==> src/rtl/nrisc_pkg.sv <==
// Shared NRISC register-file definitions: default geometry, register index type, r0 constant.
// Pure declarations; no logic, no latency.
package nrisc_pkg;

    localparam int TAM_DEF  = 16;
    localparam int NREG_DEF = 16;
    localparam int IDX_W    = $clog2(NREG_DEF);

    typedef logic [IDX_W-1:0] reg_idx_t;

    localparam reg_idx_t REG_ZERO = '0;

endpackage

==> src/rtl/regs_bank_rdport.sv <==
// One combinational read port: A-bypass > B-bypass > stored value, plus busy qualification.
// Zero latency; no backpressure.
module regs_bank_rdport
    import nrisc_pkg::*;
#(
    parameter int TAM     = TAM_DEF,
    parameter int NREG    = NREG_DEF,
    parameter bit ZERO_R0 = 1'b1,
    parameter int AW      = $clog2(NREG)
) (
    input  logic                 rst,
    input  logic [AW-1:0]        rd_addr,
    input  logic [NREG*TAM-1:0]  regs_flat,
    input  logic [NREG-1:0]      busy,
    input  logic                 wa_commit,
    input  logic [AW-1:0]        wa_addr,
    input  logic [TAM-1:0]       wa_data,
    input  logic                 wb_commit,
    input  logic                 wb_en,
    input  logic [AW-1:0]        wb_addr,
    input  logic [TAM-1:0]       wb_data,
    input  logic                 busy_set_en,
    input  logic [AW-1:0]        busy_set_addr,
    output logic [TAM-1:0]       rd_data,
    output logic                 rd_busy
);

    logic is_zero;
    logic load_arrives;
    logic load_reissued;

    assign is_zero       = ZERO_R0 && (rd_addr == AW'(REG_ZERO));
    assign load_arrives  = wb_en && (wb_addr == rd_addr);
    assign load_reissued = busy_set_en && (busy_set_addr == rd_addr);

    always_comb begin
        rd_data = '0;
        rd_busy = 1'b0;
        if (rst && !is_zero) begin
            if (wa_commit && (wa_addr == rd_addr)) begin
                rd_data = wa_data;
            end else if (wb_commit && (wb_addr == rd_addr)) begin
                rd_data = wb_data;
            end else begin
                rd_data = regs_flat[rd_addr*TAM +: TAM];
            end
            // A load landing now is forwarded, unless a new load to the same register is issued too
            rd_busy = busy[rd_addr] && !(load_arrives && !load_reissued);
        end
    end

endmodule

==> src/rtl/regs_bank.sv <==
// NRISC register file: two write ports (A=ALU, B=load), NREAD bypassed read ports, load scoreboard.
// Writes commit on rising clk; reads are zero-latency; no backpressure.
module regs_bank
    import nrisc_pkg::*;
#(
    parameter int TAM     = TAM_DEF,
    parameter int NREG    = NREG_DEF,
    parameter int NREAD   = 2,
    parameter bit ZERO_R0 = 1'b1,
    localparam int AW     = $clog2(NREG)
) (
    input  logic                 clk,
    input  logic                 rst,
    input  logic                 wa_en,
    input  logic [AW-1:0]        wa_addr,
    input  logic [TAM-1:0]       wa_data,
    input  logic                 wb_en,
    input  logic [AW-1:0]        wb_addr,
    input  logic [TAM-1:0]       wb_data,
    input  logic                 busy_set_en,
    input  logic [AW-1:0]        busy_set_addr,
    input  logic [NREAD*AW-1:0]  rd_addr,
    output logic [NREAD*TAM-1:0] rd_data,
    output logic [NREAD-1:0]     rd_busy,
    output logic                 waw_err
);

    if (NREG < 2 || (NREG & (NREG - 1)) != 0) begin : g_bad_nreg
        $error("regs_bank: NREG must be a power of two and at least 2");
    end
    if (NREAD < 1) begin : g_bad_nread
        $error("regs_bank: NREAD must be at least 1");
    end

    logic [TAM-1:0]      regs_q [NREG];
    logic [TAM-1:0]      regs_d [NREG];
    logic [NREG-1:0]     busy_q;
    logic [NREG-1:0]     busy_d;
    logic                waw_err_q;
    logic                waw_err_d;
    logic [NREG*TAM-1:0] regs_flat;

    logic wa_commit;
    logic wb_commit;
    logic set_commit;

    assign wa_commit  = rst && wa_en       && !(ZERO_R0 && (wa_addr == AW'(REG_ZERO)));
    assign wb_commit  = rst && wb_en       && !(ZERO_R0 && (wb_addr == AW'(REG_ZERO)));
    assign set_commit = rst && busy_set_en && !(ZERO_R0 && (busy_set_addr == AW'(REG_ZERO)));

    always_comb begin
        regs_d = regs_q;
        if (wb_commit) begin
            regs_d[wb_addr] = wb_data;
        end
        if (wa_commit) begin
            regs_d[wa_addr] = wa_data;
        end
    end

    always_comb begin
        busy_d = busy_q;
        if (wb_en) begin
            busy_d[wb_addr] = 1'b0;
        end
        // Set after clear: a load reissued in the same cycle keeps the register busy
        if (set_commit) begin
            busy_d[busy_set_addr] = 1'b1;
        end
    end

    always_comb begin
        waw_err_d = waw_err_q || (wa_commit && busy_q[wa_addr]);
    end

    always_ff @(posedge clk) begin
        if (!rst) begin
            for (int i = 0; i < NREG; i++) begin
                regs_q[i] <= '0;
            end
            busy_q    <= '0;
            waw_err_q <= 1'b0;
        end else begin
            regs_q    <= regs_d;
            busy_q    <= busy_d;
            waw_err_q <= waw_err_d;
        end
    end

    for (genvar g = 0; g < NREG; g++) begin : g_flat
        assign regs_flat[g*TAM +: TAM] = regs_q[g];
    end

    for (genvar k = 0; k < NREAD; k++) begin : g_rd
        regs_bank_rdport #(
            .TAM     (TAM),
            .NREG    (NREG),
            .ZERO_R0 (ZERO_R0),
            .AW      (AW)
        ) u_rdport (
            .rst           (rst),
            .rd_addr       (rd_addr[k*AW +: AW]),
            .regs_flat     (regs_flat),
            .busy          (busy_q),
            .wa_commit     (wa_commit),
            .wa_addr       (wa_addr),
            .wa_data       (wa_data),
            .wb_commit     (wb_commit),
            .wb_en         (wb_en),
            .wb_addr       (wb_addr),
            .wb_data       (wb_data),
            .busy_set_en   (busy_set_en),
            .busy_set_addr (busy_set_addr),
            .rd_data       (rd_data[k*TAM +: TAM]),
            .rd_busy       (rd_busy[k])
        );
    end

    assign waw_err = waw_err_q;

endmodule

==> config.mk <==
export PLATFORM = ihp-sg13g2
export DESIGN_NAME = regs_bank
export DESIGN_NICKNAME = d
export VERILOG_FILES = /design/src/rtl/nrisc_pkg.sv /design/src/rtl/regs_bank_rdport.sv /design/src/rtl/regs_bank.sv
export SDC_FILE = /design/constraint.sdc
export NUM_CORES = 1
export LEC_CHECK = 0
export BUFFER_PORTS_ARGS = -buffer_cell sg13g2_buf_2
export CAP_MARGIN = 20
export CELL_PAD_IN_SITES_DETAIL_PLACEMENT = 0
export CELL_PAD_IN_SITES_GLOBAL_PLACEMENT = 1
export CORE_UTILIZATION = 55
export DETAILED_ROUTE_END_ITERATION = 10
export PLACE_DENSITY = 0.95
export SETUP_SLACK_MARGIN = 0.1
export SLEW_MARGIN = 25
export SYNTH_ARGS = -nofsm -noshare
export SYNTH_HDL_FRONTEND = slang
export SYNTH_HIERARCHICAL = 1
export SYNTH_SLANG_ARGS = --single-unit
==> constraint.sdc <==
create_clock -name clk -period 7.4 [get_ports clk]
set_input_delay 2.22 -clock clk [delete_from_list [all_inputs] [get_ports clk]]
set_output_delay 2.22 -clock clk [all_outputs]
set_load 0.05 [all_outputs]
==> ihp-sg13g2_excerpts/config.mk <==
# From ihp-sg13g2/config.mk (excerpt)
# A value set with ?= is a default, which the design's own settings replace.
export DONT_USE_CELLS += \
sg13g2_lgcp_1 \
sg13g2_sighold \
sg13g2_slgcp_1 \
sg13g2_dfrbp_2
export IO_PLACER_V ?= Metal2
export IO_PLACER_H ?= Metal3
export MIN_ROUTING_LAYER    ?= Metal2
export MAX_ROUTING_LAYER    ?= Metal5
==> ihp-sg13g2_excerpts/tech.lef <==
# From ihp-sg13g2/lef/sg13g2_tech.lef (excerpt)
LAYER Metal1
  TYPE ROUTING ;
  DIRECTION HORIZONTAL ;
  PITCH 0.42 ;
  WIDTH 0.16 ;
END Metal1
LAYER Metal2
  TYPE ROUTING ;
  DIRECTION VERTICAL ;
  PITCH 0.48 ;
  WIDTH 0.20 ;
END Metal2
LAYER Metal3
  TYPE ROUTING ;
  DIRECTION HORIZONTAL ;
  PITCH 0.42 ;
  WIDTH 0.20 ;
END Metal3
LAYER Metal4
  TYPE ROUTING ;
  DIRECTION VERTICAL ;
  PITCH 0.48 ;
  WIDTH 0.20 ;
END Metal4
LAYER Metal5
  TYPE ROUTING ;
  DIRECTION HORIZONTAL ;
  PITCH 0.42 ;
  WIDTH 0.20 ;
END Metal5
# From ihp-sg13g2/lef/sg13g2_stdcell.lef (excerpt)
SITE CoreSite
  CLASS CORE ;
  SIZE 0.48 BY 3.78 ;
END CoreSite
==> ihp-sg13g2_excerpts/setRC.tcl <==
# From ihp-sg13g2/setRC.tcl (excerpt)
# kohm/um and pF/um, for estimates until the routed wires are extracted.
set_layer_rc -layer Metal2 -resistance 2.53519E-03 -capacitance 1.69121E-04
set_layer_rc -layer Metal3 -resistance 1.54329E-03 -capacitance 1.82832E-04
set_layer_rc -layer Metal4 -resistance 6.31424E-04 -capacitance 1.66454E-04
set_layer_rc -layer Metal5 -resistance 6.84051E-04 -capacitance 8.57431E-05
set_wire_rc -signal -resistance 2.07259E-03 -capacitance 1.73072E-04
set_wire_rc -clock -resistance 2.48603E-03 -capacitance 1.44812E-04
==> ihp-sg13g2_excerpts/cells.lib <==
/* Excerpt of the cell library that the flow read, with its values unchanged. It holds, for a
   selection of cell families, the type with the most total area after synthesis. Some cells of the
   worst setup path after synthesis are included. Delay tables are given for some arcs of that path,
   cut to the rows and columns near its slews and loads. Where several tables fit an arc's edges,
   the slowest sets its delay; tables that set no delay on this path are left out. Further tables
   are examples, with their first few index points only. Other cells, attributes and tables are
   omitted. */
/* ihp-sg13g2/lib/sg13g2_stdcell_typ_1p20V_25C.lib */
library (sg13g2_stdcell_typ_1p20V_25C) {
  delay_model : table_lookup;
  capacitive_load_unit (1,pf);
  leakage_power_unit : "1pW";
  time_unit : "1ns";
  voltage_unit : "1V";
  input_threshold_pct_fall : 50;
  input_threshold_pct_rise : 50;
  nom_temperature : 25;
  nom_voltage : 1.2;
  output_threshold_pct_fall : 50;
  output_threshold_pct_rise : 50;
  slew_lower_threshold_pct_fall : 20;
  slew_lower_threshold_pct_rise : 20;
  slew_upper_threshold_pct_fall : 80;
  slew_upper_threshold_pct_rise : 80;
  operating_conditions (sg13g2_stdcell_typ_1p20V_25C) {
    process : 1;
    temperature : 25;
    voltage : 1.2;
  }
  lu_table_template (TIMING_DELAY_7x7ds1) {
    variable_1 : input_net_transition;
    variable_2 : total_output_net_capacitance;
  }
  power_lut_template (passive_POWER_7x1ds1) {
    variable_1 : input_transition_time;
  }
  cell (sg13g2_a21oi_1) {
    area : 9.072;
    pin (Y) {
      direction : "output";
      function : "!((A1*A2)+B1)";
      timing () {
        related_pin : "B1";
        timing_sense : negative_unate;
        timing_type : combinational;
        when : "(A1 * !A2)";
        cell_rise (TIMING_DELAY_7x7ds1) {
          index_1 ("0.0186, 0.0966, 0.174");
          index_2 ("0.001, 0.0234, 0.039");
          values ( \
            "0.0442518, 0.177882, 0.26846", \
            "0.0714742, 0.213119, 0.303945", \
            "0.0880628, 0.246723, 0.338496" \
          );
        }
      }
    }
    pin (A1) {
      direction : "input";
      capacitance : 0.00301392;
    }
    pin (A2) {
      direction : "input";
      capacitance : 0.00304949;
    }
    pin (B1) {
      direction : "input";
      capacitance : 0.00287829;
    }
  }
  cell (sg13g2_a221oi_1) {
    area : 14.5152;
    cell_leakage_power : 157.856;
    pin (Y) {
      direction : "output";
      function : "!((A1*A2)+(B1*B2)+C1)";
    }
    pin (A1) {
      direction : "input";
      capacitance : 0.00296655;
    }
    pin (A2) {
      direction : "input";
      capacitance : 0.00300247;
    }
    pin (B1) {
      direction : "input";
      capacitance : 0.00292453;
    }
    pin (B2) {
      direction : "input";
      capacitance : 0.00302059;
    }
    pin (C1) {
      direction : "input";
      capacitance : 0.0028559;
    }
  }
  cell (sg13g2_and2_1) {
    area : 9.072;
    pin (X) {
      direction : "output";
      function : "(A*B)";
      timing () {
        related_pin : "A";
        timing_sense : positive_unate;
        timing_type : combinational;
        cell_rise (TIMING_DELAY_7x7ds1) {
          index_1 ("0.0966, 0.174");
          index_2 ("0.001, 0.0234");
          values ( \
            "0.0984872, 0.168245", \
            "0.119611, 0.190195" \
          );
        }
      }
    }
    pin (A) {
      direction : "input";
      capacitance : 0.00254256;
    }
    pin (B) {
      direction : "input";
      capacitance : 0.00253612;
    }
  }
  cell (sg13g2_buf_4) {
    area : 14.5152;
    pin (X) {
      direction : "output";
      function : "A";
      timing () {
        related_pin : "A";
        timing_sense : positive_unate;
        timing_type : combinational;
        cell_fall (TIMING_DELAY_7x7ds1) {
          index_1 ("0.0186, 0.0966");
          index_2 ("0.001, 0.0936");
          values ( \
            "0.0624446, 0.126646", \
            "0.0998451, 0.165055" \
          );
        }
      }
    }
    pin (A) {
      direction : "input";
      capacitance : 0.00370215;
    }
  }
  cell (sg13g2_dfrbpq_1) {
    area : 48.9888;
    cell_leakage_power : 510.516;
    pin (Q) {
      direction : "output";
      function : "IQ";
    }
    pin (CLK) {
      direction : "input";
      capacitance : 0.00276968;
      internal_power () {
        rise_power (passive_POWER_7x1ds1) {
          index_1 ("0.0186, 0.0966");
          values ( \
            "0.0110468, 0.0106605" \
          );
        }
      }
    }
    pin (D) {
      direction : "input";
      capacitance : 0.00141962;
    }
    pin (RESET_B) {
      direction : "input";
      capacitance : 0.00508666;
    }
    ff (IQ,IQN) {
      clear : "RESET_B'";
      clocked_on : "CLK";
      next_state : "D";
    }
  }
  cell (sg13g2_mux4_1) {
    area : 38.1024;
    cell_leakage_power : 464.975;
    pin (X) {
      direction : "output";
      function : "(A0*(!S0*!S1))+(A1*(S0*!S1))+(A2*(!S0*S1))+(A3*(S0*S1))";
    }
    pin (A0) {
      direction : "input";
      capacitance : 0.0027824;
    }
    pin (A1) {
      direction : "input";
      capacitance : 0.00275974;
    }
    pin (A2) {
      direction : "input";
      capacitance : 0.00278105;
    }
    pin (A3) {
      direction : "input";
      capacitance : 0.00284281;
    }
    pin (S0) {
      direction : "input";
      capacitance : 0.00824878;
    }
    pin (S1) {
      direction : "input";
      capacitance : 0.00501805;
    }
  }
  cell (sg13g2_nand2_1) {
    area : 7.2576;
    pin (Y) {
      direction : "output";
      function : "!(A*B)";
      timing () {
        related_pin : "A";
        timing_sense : negative_unate;
        timing_type : combinational;
        cell_fall (TIMING_DELAY_7x7ds1) {
          index_1 ("0.0186, 0.0966");
          index_2 ("0.001, 0.0234");
          values ( \
            "0.0301493, 0.124142", \
            "0.0529312, 0.165599" \
          );
        }
      }
    }
    pin (A) {
      direction : "input";
      capacitance : 0.00288593;
    }
    pin (B) {
      direction : "input";
      capacitance : 0.00297812;
    }
  }
  cell (sg13g2_nand3_1) {
    area : 9.072;
    cell_leakage_power : 87.1848;
    pin (Y) {
      direction : "output";
      function : "!(A*B*C)";
    }
    pin (A) {
      direction : "input";
      capacitance : 0.00287977;
    }
    pin (B) {
      direction : "input";
      capacitance : 0.00300949;
    }
    pin (C) {
      direction : "input";
      capacitance : 0.00297917;
    }
  }
  cell (sg13g2_nor3_1) {
    area : 9.072;
    pin (Y) {
      direction : "output";
      function : "!(A+B+C)";
      timing () {
        related_pin : "B";
        timing_sense : negative_unate;
        timing_type : combinational;
        cell_fall (TIMING_DELAY_7x7ds1) {
          index_1 ("0.0186, 0.0966");
          index_2 ("0.001, 0.0234");
          values ( \
            "0.0273602, 0.0768107", \
            "0.0555303, 0.123415" \
          );
        }
      }
    }
    pin (A) {
      direction : "input";
      capacitance : 0.00301098;
    }
    pin (B) {
      direction : "input";
      capacitance : 0.00302226;
    }
    pin (C) {
      direction : "input";
      capacitance : 0.00289876;
    }
  }
  cell (sg13g2_o21ai_1) {
    area : 9.072;
    cell_leakage_power : 126.64;
    pin (Y) {
      direction : "output";
      function : "!((A1+A2)*B1)";
    }
    pin (A1) {
      direction : "input";
      capacitance : 0.00337155;
    }
    pin (A2) {
      direction : "input";
      capacitance : 0.0033406;
    }
    pin (B1) {
      direction : "input";
      capacitance : 0.00320963;
    }
  }
}
==> Use of the excerpt's cells after synthesis <==
{ "synth_cells_by_type": {"columns": ["cell", "count", "area_um2"], "rows": [
  ["dfrbpq_1", 257, 12590.1],
  ["mux4_1", 109, 4153.2],
  ["o21ai_1", 238, 2159.1],
  ["a221oi_1", 130, 1887.0],
  ["nand3_1", 155, 1406.2],
  ["nor3_1", 153, 1388.0],
  ["buf_4", 60, 870.9],
  ["a21oi_1", 79, 716.7],
  ["nand2_1", 33, 239.5],
  ["and2_1", 23, 208.7],
  ["types not in the excerpt (29)", 1066, 11607.7],
  ["total", 2303, 37227.0]
]} }

==> Slew, load and delay along the worst setup path after synthesis <==
No wires, ideal clock.
{ "synth_launch": {"path_type": "in2out", "input_arrival_ns": 2.2200} }
{ "synth_arcs": {"columns": ["cell", "arc", "edges", "in_slew_ns", "fanout", "output_load_pF", "cell_delay_ns", "t_out_ns"], "rows": [
  ["buf_8", "A to X", "rise to rise", 0.0000, 9, 0.0249, 0.0562, 2.2762],
  ["nand2_1", "A to Y", "rise to fall", 0.0250, 1, 0.0036, 0.0429, 2.3190],
  ["buf_4", "A to X", "fall to fall", 0.0339, 5, 0.0125, 0.0778, 2.3968],
  ["buf_4", "A to X", "fall to fall", 0.0253, 10, 0.0271, 0.0837, 2.4806],
  ["buf_2", "A to X", "fall to fall", 0.0355, 10, 0.0299, 0.1080, 2.5885],
  ["a21oi_1", "B1 to Y", "fall to rise", 0.0579, 5, 0.0168, 0.1549, 2.7434],
  ["and2_1", "A to X", "rise to rise", 0.1665, 1, 0.0087, 0.1418, 2.8852],
  ["buf_8", "A to X", "rise to rise", 0.0527, 4, 0.0234, 0.0812, 2.9665],
  ["buf_8", "A to X", "rise to rise", 0.0267, 10, 0.0285, 0.0706, 3.0371],
  ["nor3_1", "B to Y", "rise to fall", 0.0280, 1, 0.0030, 0.0353, 3.0724],
  ["a221oi_1", "B2 to Y", "fall to rise", 0.0310, 1, 0.0500, 0.5457, 3.6181]
]} }
{ "synth_capture": {"arrival_time_ns": 3.6181, "t_required_ns": 5.1800, "path_slack_ns": 1.5619} }

==> flow_metrics.py <==
metrics = {
    "critical_path": {
        "reg2reg_slack_ns": 6.52,
        "worst_path_max_delay_cell": "nor2b_1",
        "crit_chain": "buf_2 -> buf_1 -> nor4_1 -> nor2b_1 -> buf_1 -> o21ai_1 -> a221oi_1 -> buf_2",
        "reg2reg_to": "waw_err",
        "critPathCaptureType": "output pin",
        "cp.arrival_ns": 4.29,
        "cp-start-kind": "input pin",
        "cp_max_fo": 8,
        "cp_data_required_time_ns": 5.18,
        "r2r-start": "busy_q[5]",
        "cp_slowest_stage_delay_ns": 0.53,
        "crit_type": "in2out",
        "reg2reg_depth": 4,
    },
    "routing": {
        "drcViolationCount": 0,
        "vias": 21700,
        "first_iter_violations": 2592,
        "avgViaCountPerCell": 7.78,
        "wirelength_mm": 114,
        "ant_nets": 0,
        "first_pass_iters": 5,
        "wl_per_cell_um": 40.9,
    },
    "worst_hold_path": {
        "whs_path_depth": 2,
        "min_from": "waw_err",
        "hold_path_end": "waw_err",
        "min_path_type": "reg2reg",
    },
    "clock_tree": {
        "htree_levels": 3,
        "clk_latency_ns": 0.32,
        "cts-root-buf": "buf_8",
        "cts_buffer_depth": 3,
        "cts_inserted_buffers": 42,
        "cts.sinks": 257,
        "path_clk_slew_ns": 0.03,
        "post-cts-setup-buffer-count": 0,
        "cts_resized": 0,
        "cts_tree": "built",
        "ctsHoldBuffers": 0,
    },
    "synthesis": {
        "synth_ff_type": "dfrbpq_1",
        "synth_comb_area_leader": "simple AND/OR/NAND/NOR gates",
        "synthSimpleGateAreaFrac_pct": 20.6,
        "synth_xor_area_share_pct": 0.936,
        "yosys.area.top_type": "dfrbpq_1",
        "synth.area.mux_share_pct": 17.6,
        "synth-compound-area-share_pct": 15.2,
        "yosys_register_bits": 257,
        "yosysWarnings": 5,
        "synth_area_um2": 37200,
        "yosysMostFrequentCell": "dfrbpq_1",
        "synthCells": 2303,
        "seq_area_frac_synth_pct": 33.8,
        "synth.distinct_cells": 39,
        "synth_area_leaders": "dfrbpq_1, mux4_1, mux2_1",
        "syn_avg_cell_area_um2": 16.2,
        "yosysTopAreaCellShare_pct": 33.8,
        "yosys-top-cells-count": "dfrbpq_1, o21ai_1, nand3_1, nor3_1, nor2_1",
    },
    "placed_design": {
        "dp_hpwl_mm": 88.8,
        "port_buffers": 91,
        "pre_cts_slack_ns": 0.925,
        "gp_congestion": 0.637,
    },
    "sta": {
        "drv_fanout": 0,
        "period_needed_ns": 6.51,
        "hold_viol_final": 0,
        "worst_pin_slew_ns": 0.735,
        "tns_ns": 0,
        "post-route-period-util_pct": 87.9,
        "relSlewSlack_pct": 70.7,
        "fmax_mhz": 154,
        "setup_slack_ns": 0.895,
        "rsz0062_at_grt": "no",
        "fin_skew_ns": 0.00236,
        "setup_viol": 0,
        "slew_viol_final": 0,
    },
    "floorplanning": {
        "ios": 92,
        "dieArea_um2": 87100,
        "core_um2": 66700,
        "die_height_um": 295,
        "num_rows": 68,
        "initial_core_util_pct": 55.8,
        "die_w_um": 295,
        "taps": 0,
    },
    "grt": {
        "overflow": 0,
        "grt_pass1_wl_mm": 165,
        "grt_usage_pct": 16.9,
        "grt_pass1_vias": 20200,
        "grt_antenna_before_repair": 0,
        "grt_max_degree": 9,
    },
    "pwr": {
        "combPwrFrac_pct": 11.9,
        "pwr-share-clk_pct": 36.3,
        "vdd_ir_drop_max_uv": 1980,
        "p_sw_uw": 759,
        "powerDensity_nw_per_um2": 90.8,
        "sw_frac_of_total_pct": 20.3,
        "pwr-share-seq_pct": 51.7,
        "power.total_uw": 3740,
        "power.internal_uw": 2980,
        "power.leakage_uw": 1.81,
    },
    "final_layout": {
        "drive_gt1_share_pct": 7.78,
        "antenna_cells": 0,
        "finalNetCount": 2839,
        "fin_util_pct": 61.7,
        "area_growth_pct": 10.6,
    },
    "run_status": {
        "outcome": "finished clean",
    },
    "flow_run": {
        "maxCapViolations": 0,
    },
}
==> worst max-delay path by stage <==
stage          slack (ns)          end        from  cells after the start
2_1_floorplan        1.56  rd_data[10]       wb_en                     11
3_3_place_gp         1.00  rd_data[10]  rd_addr[1]                     11
3_5_place_dp         0.93  rd_data[10]  rd_addr[1]                     11
4_1_cts              0.92  rd_data[10]  rd_addr[1]                     11
5_1_grt              0.82  rd_data[28]  rd_addr[5]                     11
6_report             0.89  rd_data[21]  rd_addr[4]                      8
==> cell families (layout without fill, tap and decap cells) <==
logic type | count (synthesis) | count (layout)
AOI/OAI and AO/OA | 515 | 515
xor gates and xnor gates | 24 | 24
buffers and inverters | 429 | 628
DFF | 257 | 257
muxes | 240 | 240
other | 2 | 289
and+or+nand+nor | 836 | 836
==> state kept, by name, indices dropped and copies added (netlist names) <==
name / count
regs_flat: 240
waw_err: 1
busy_q: 16
==> critical path: cells and delay by family <==
kind	cells	cell delay, ns
buffers and inverters	4	0.99
AND/OR/NAND/NOR	2	0.64
AO/OA/AOI/OAI	2	0.41
==> cell type report <==
| cell class | count | area (um2) |
|---|---|---|
| clock inverter | 1 | 5.44 |
| tie | 289 | 2100 |
| sequential | 257 | 12600 |
| fill | 3483 | 25600 |
| timing repair buffer | 474 | 3610 |
| multi-input combinational | 1615 | 20200 |
| clock buffer | 50 | 2070 |
| inverter | 103 | 561 |
==> metal layers <==
metal | wire (um) | vias to the layer above | GRT usage, %
Metal4 | 16200 | 188 | 3.54
Metal5 | 1790 | - | 0.526
Metal3 | 49300 | 2005 | 26.3
Metal1 | - | 9484 | -
Metal2 | 46800 | 10000 | 38.5
==> power groups by stage <==
stage          combinational (uW)  clock, uW  sequential [uW]
3_3_place_gp                  417          0             1950
6_report                      446       1360             1930
5_1_grt                       468       1410             1930
2_1_floorplan                 323          0             1940
3_5_place_dp                  425          0             1950
4_1_cts                       428       1350             1930
==> through the flow <==
step                      hold slack (ns)  instances  instance area (um2)
after detailed placement            0.307       2738                39100
after floorplan                     0.274       2590                39300
after global placement              0.306       2738                39100
after global routing                0.348       2789                41200
final                               0.319       2789                41200
after CTS                           0.316       2789                41200
==> cells in the final DEF, fill, tap and decap left out <==
master,instances
nor3_1,153
nand4_1,30
a21oi_1,79
o21ai_1,238
nor4_2,2
nor2_2,7
nand3b_1,5
nor2b_2,4
dfrbpq_1,257
and3_1,5
nor2b_1,60
mux2_1,121
and4_1,3
mux4_1,109
nor4_1,123
nand3_1,155
buf_8,9
xnor2_1,4
and2_1,23
nand2b_1,50
buf_1,381
nand2_2,7
nand2_1,33
a22oi_1,22
xor2_1,20
or2_1,20
mux2_2,10
or4_1,1
nor3_2,4
buf_2,93
inv_1,104
tielo,32
a21oi_2,40
buf_16,41
a221oi_1,130
tiehi,257
a21o_1,6
nor2_1,151
Power figures use the tool's default switching activity.
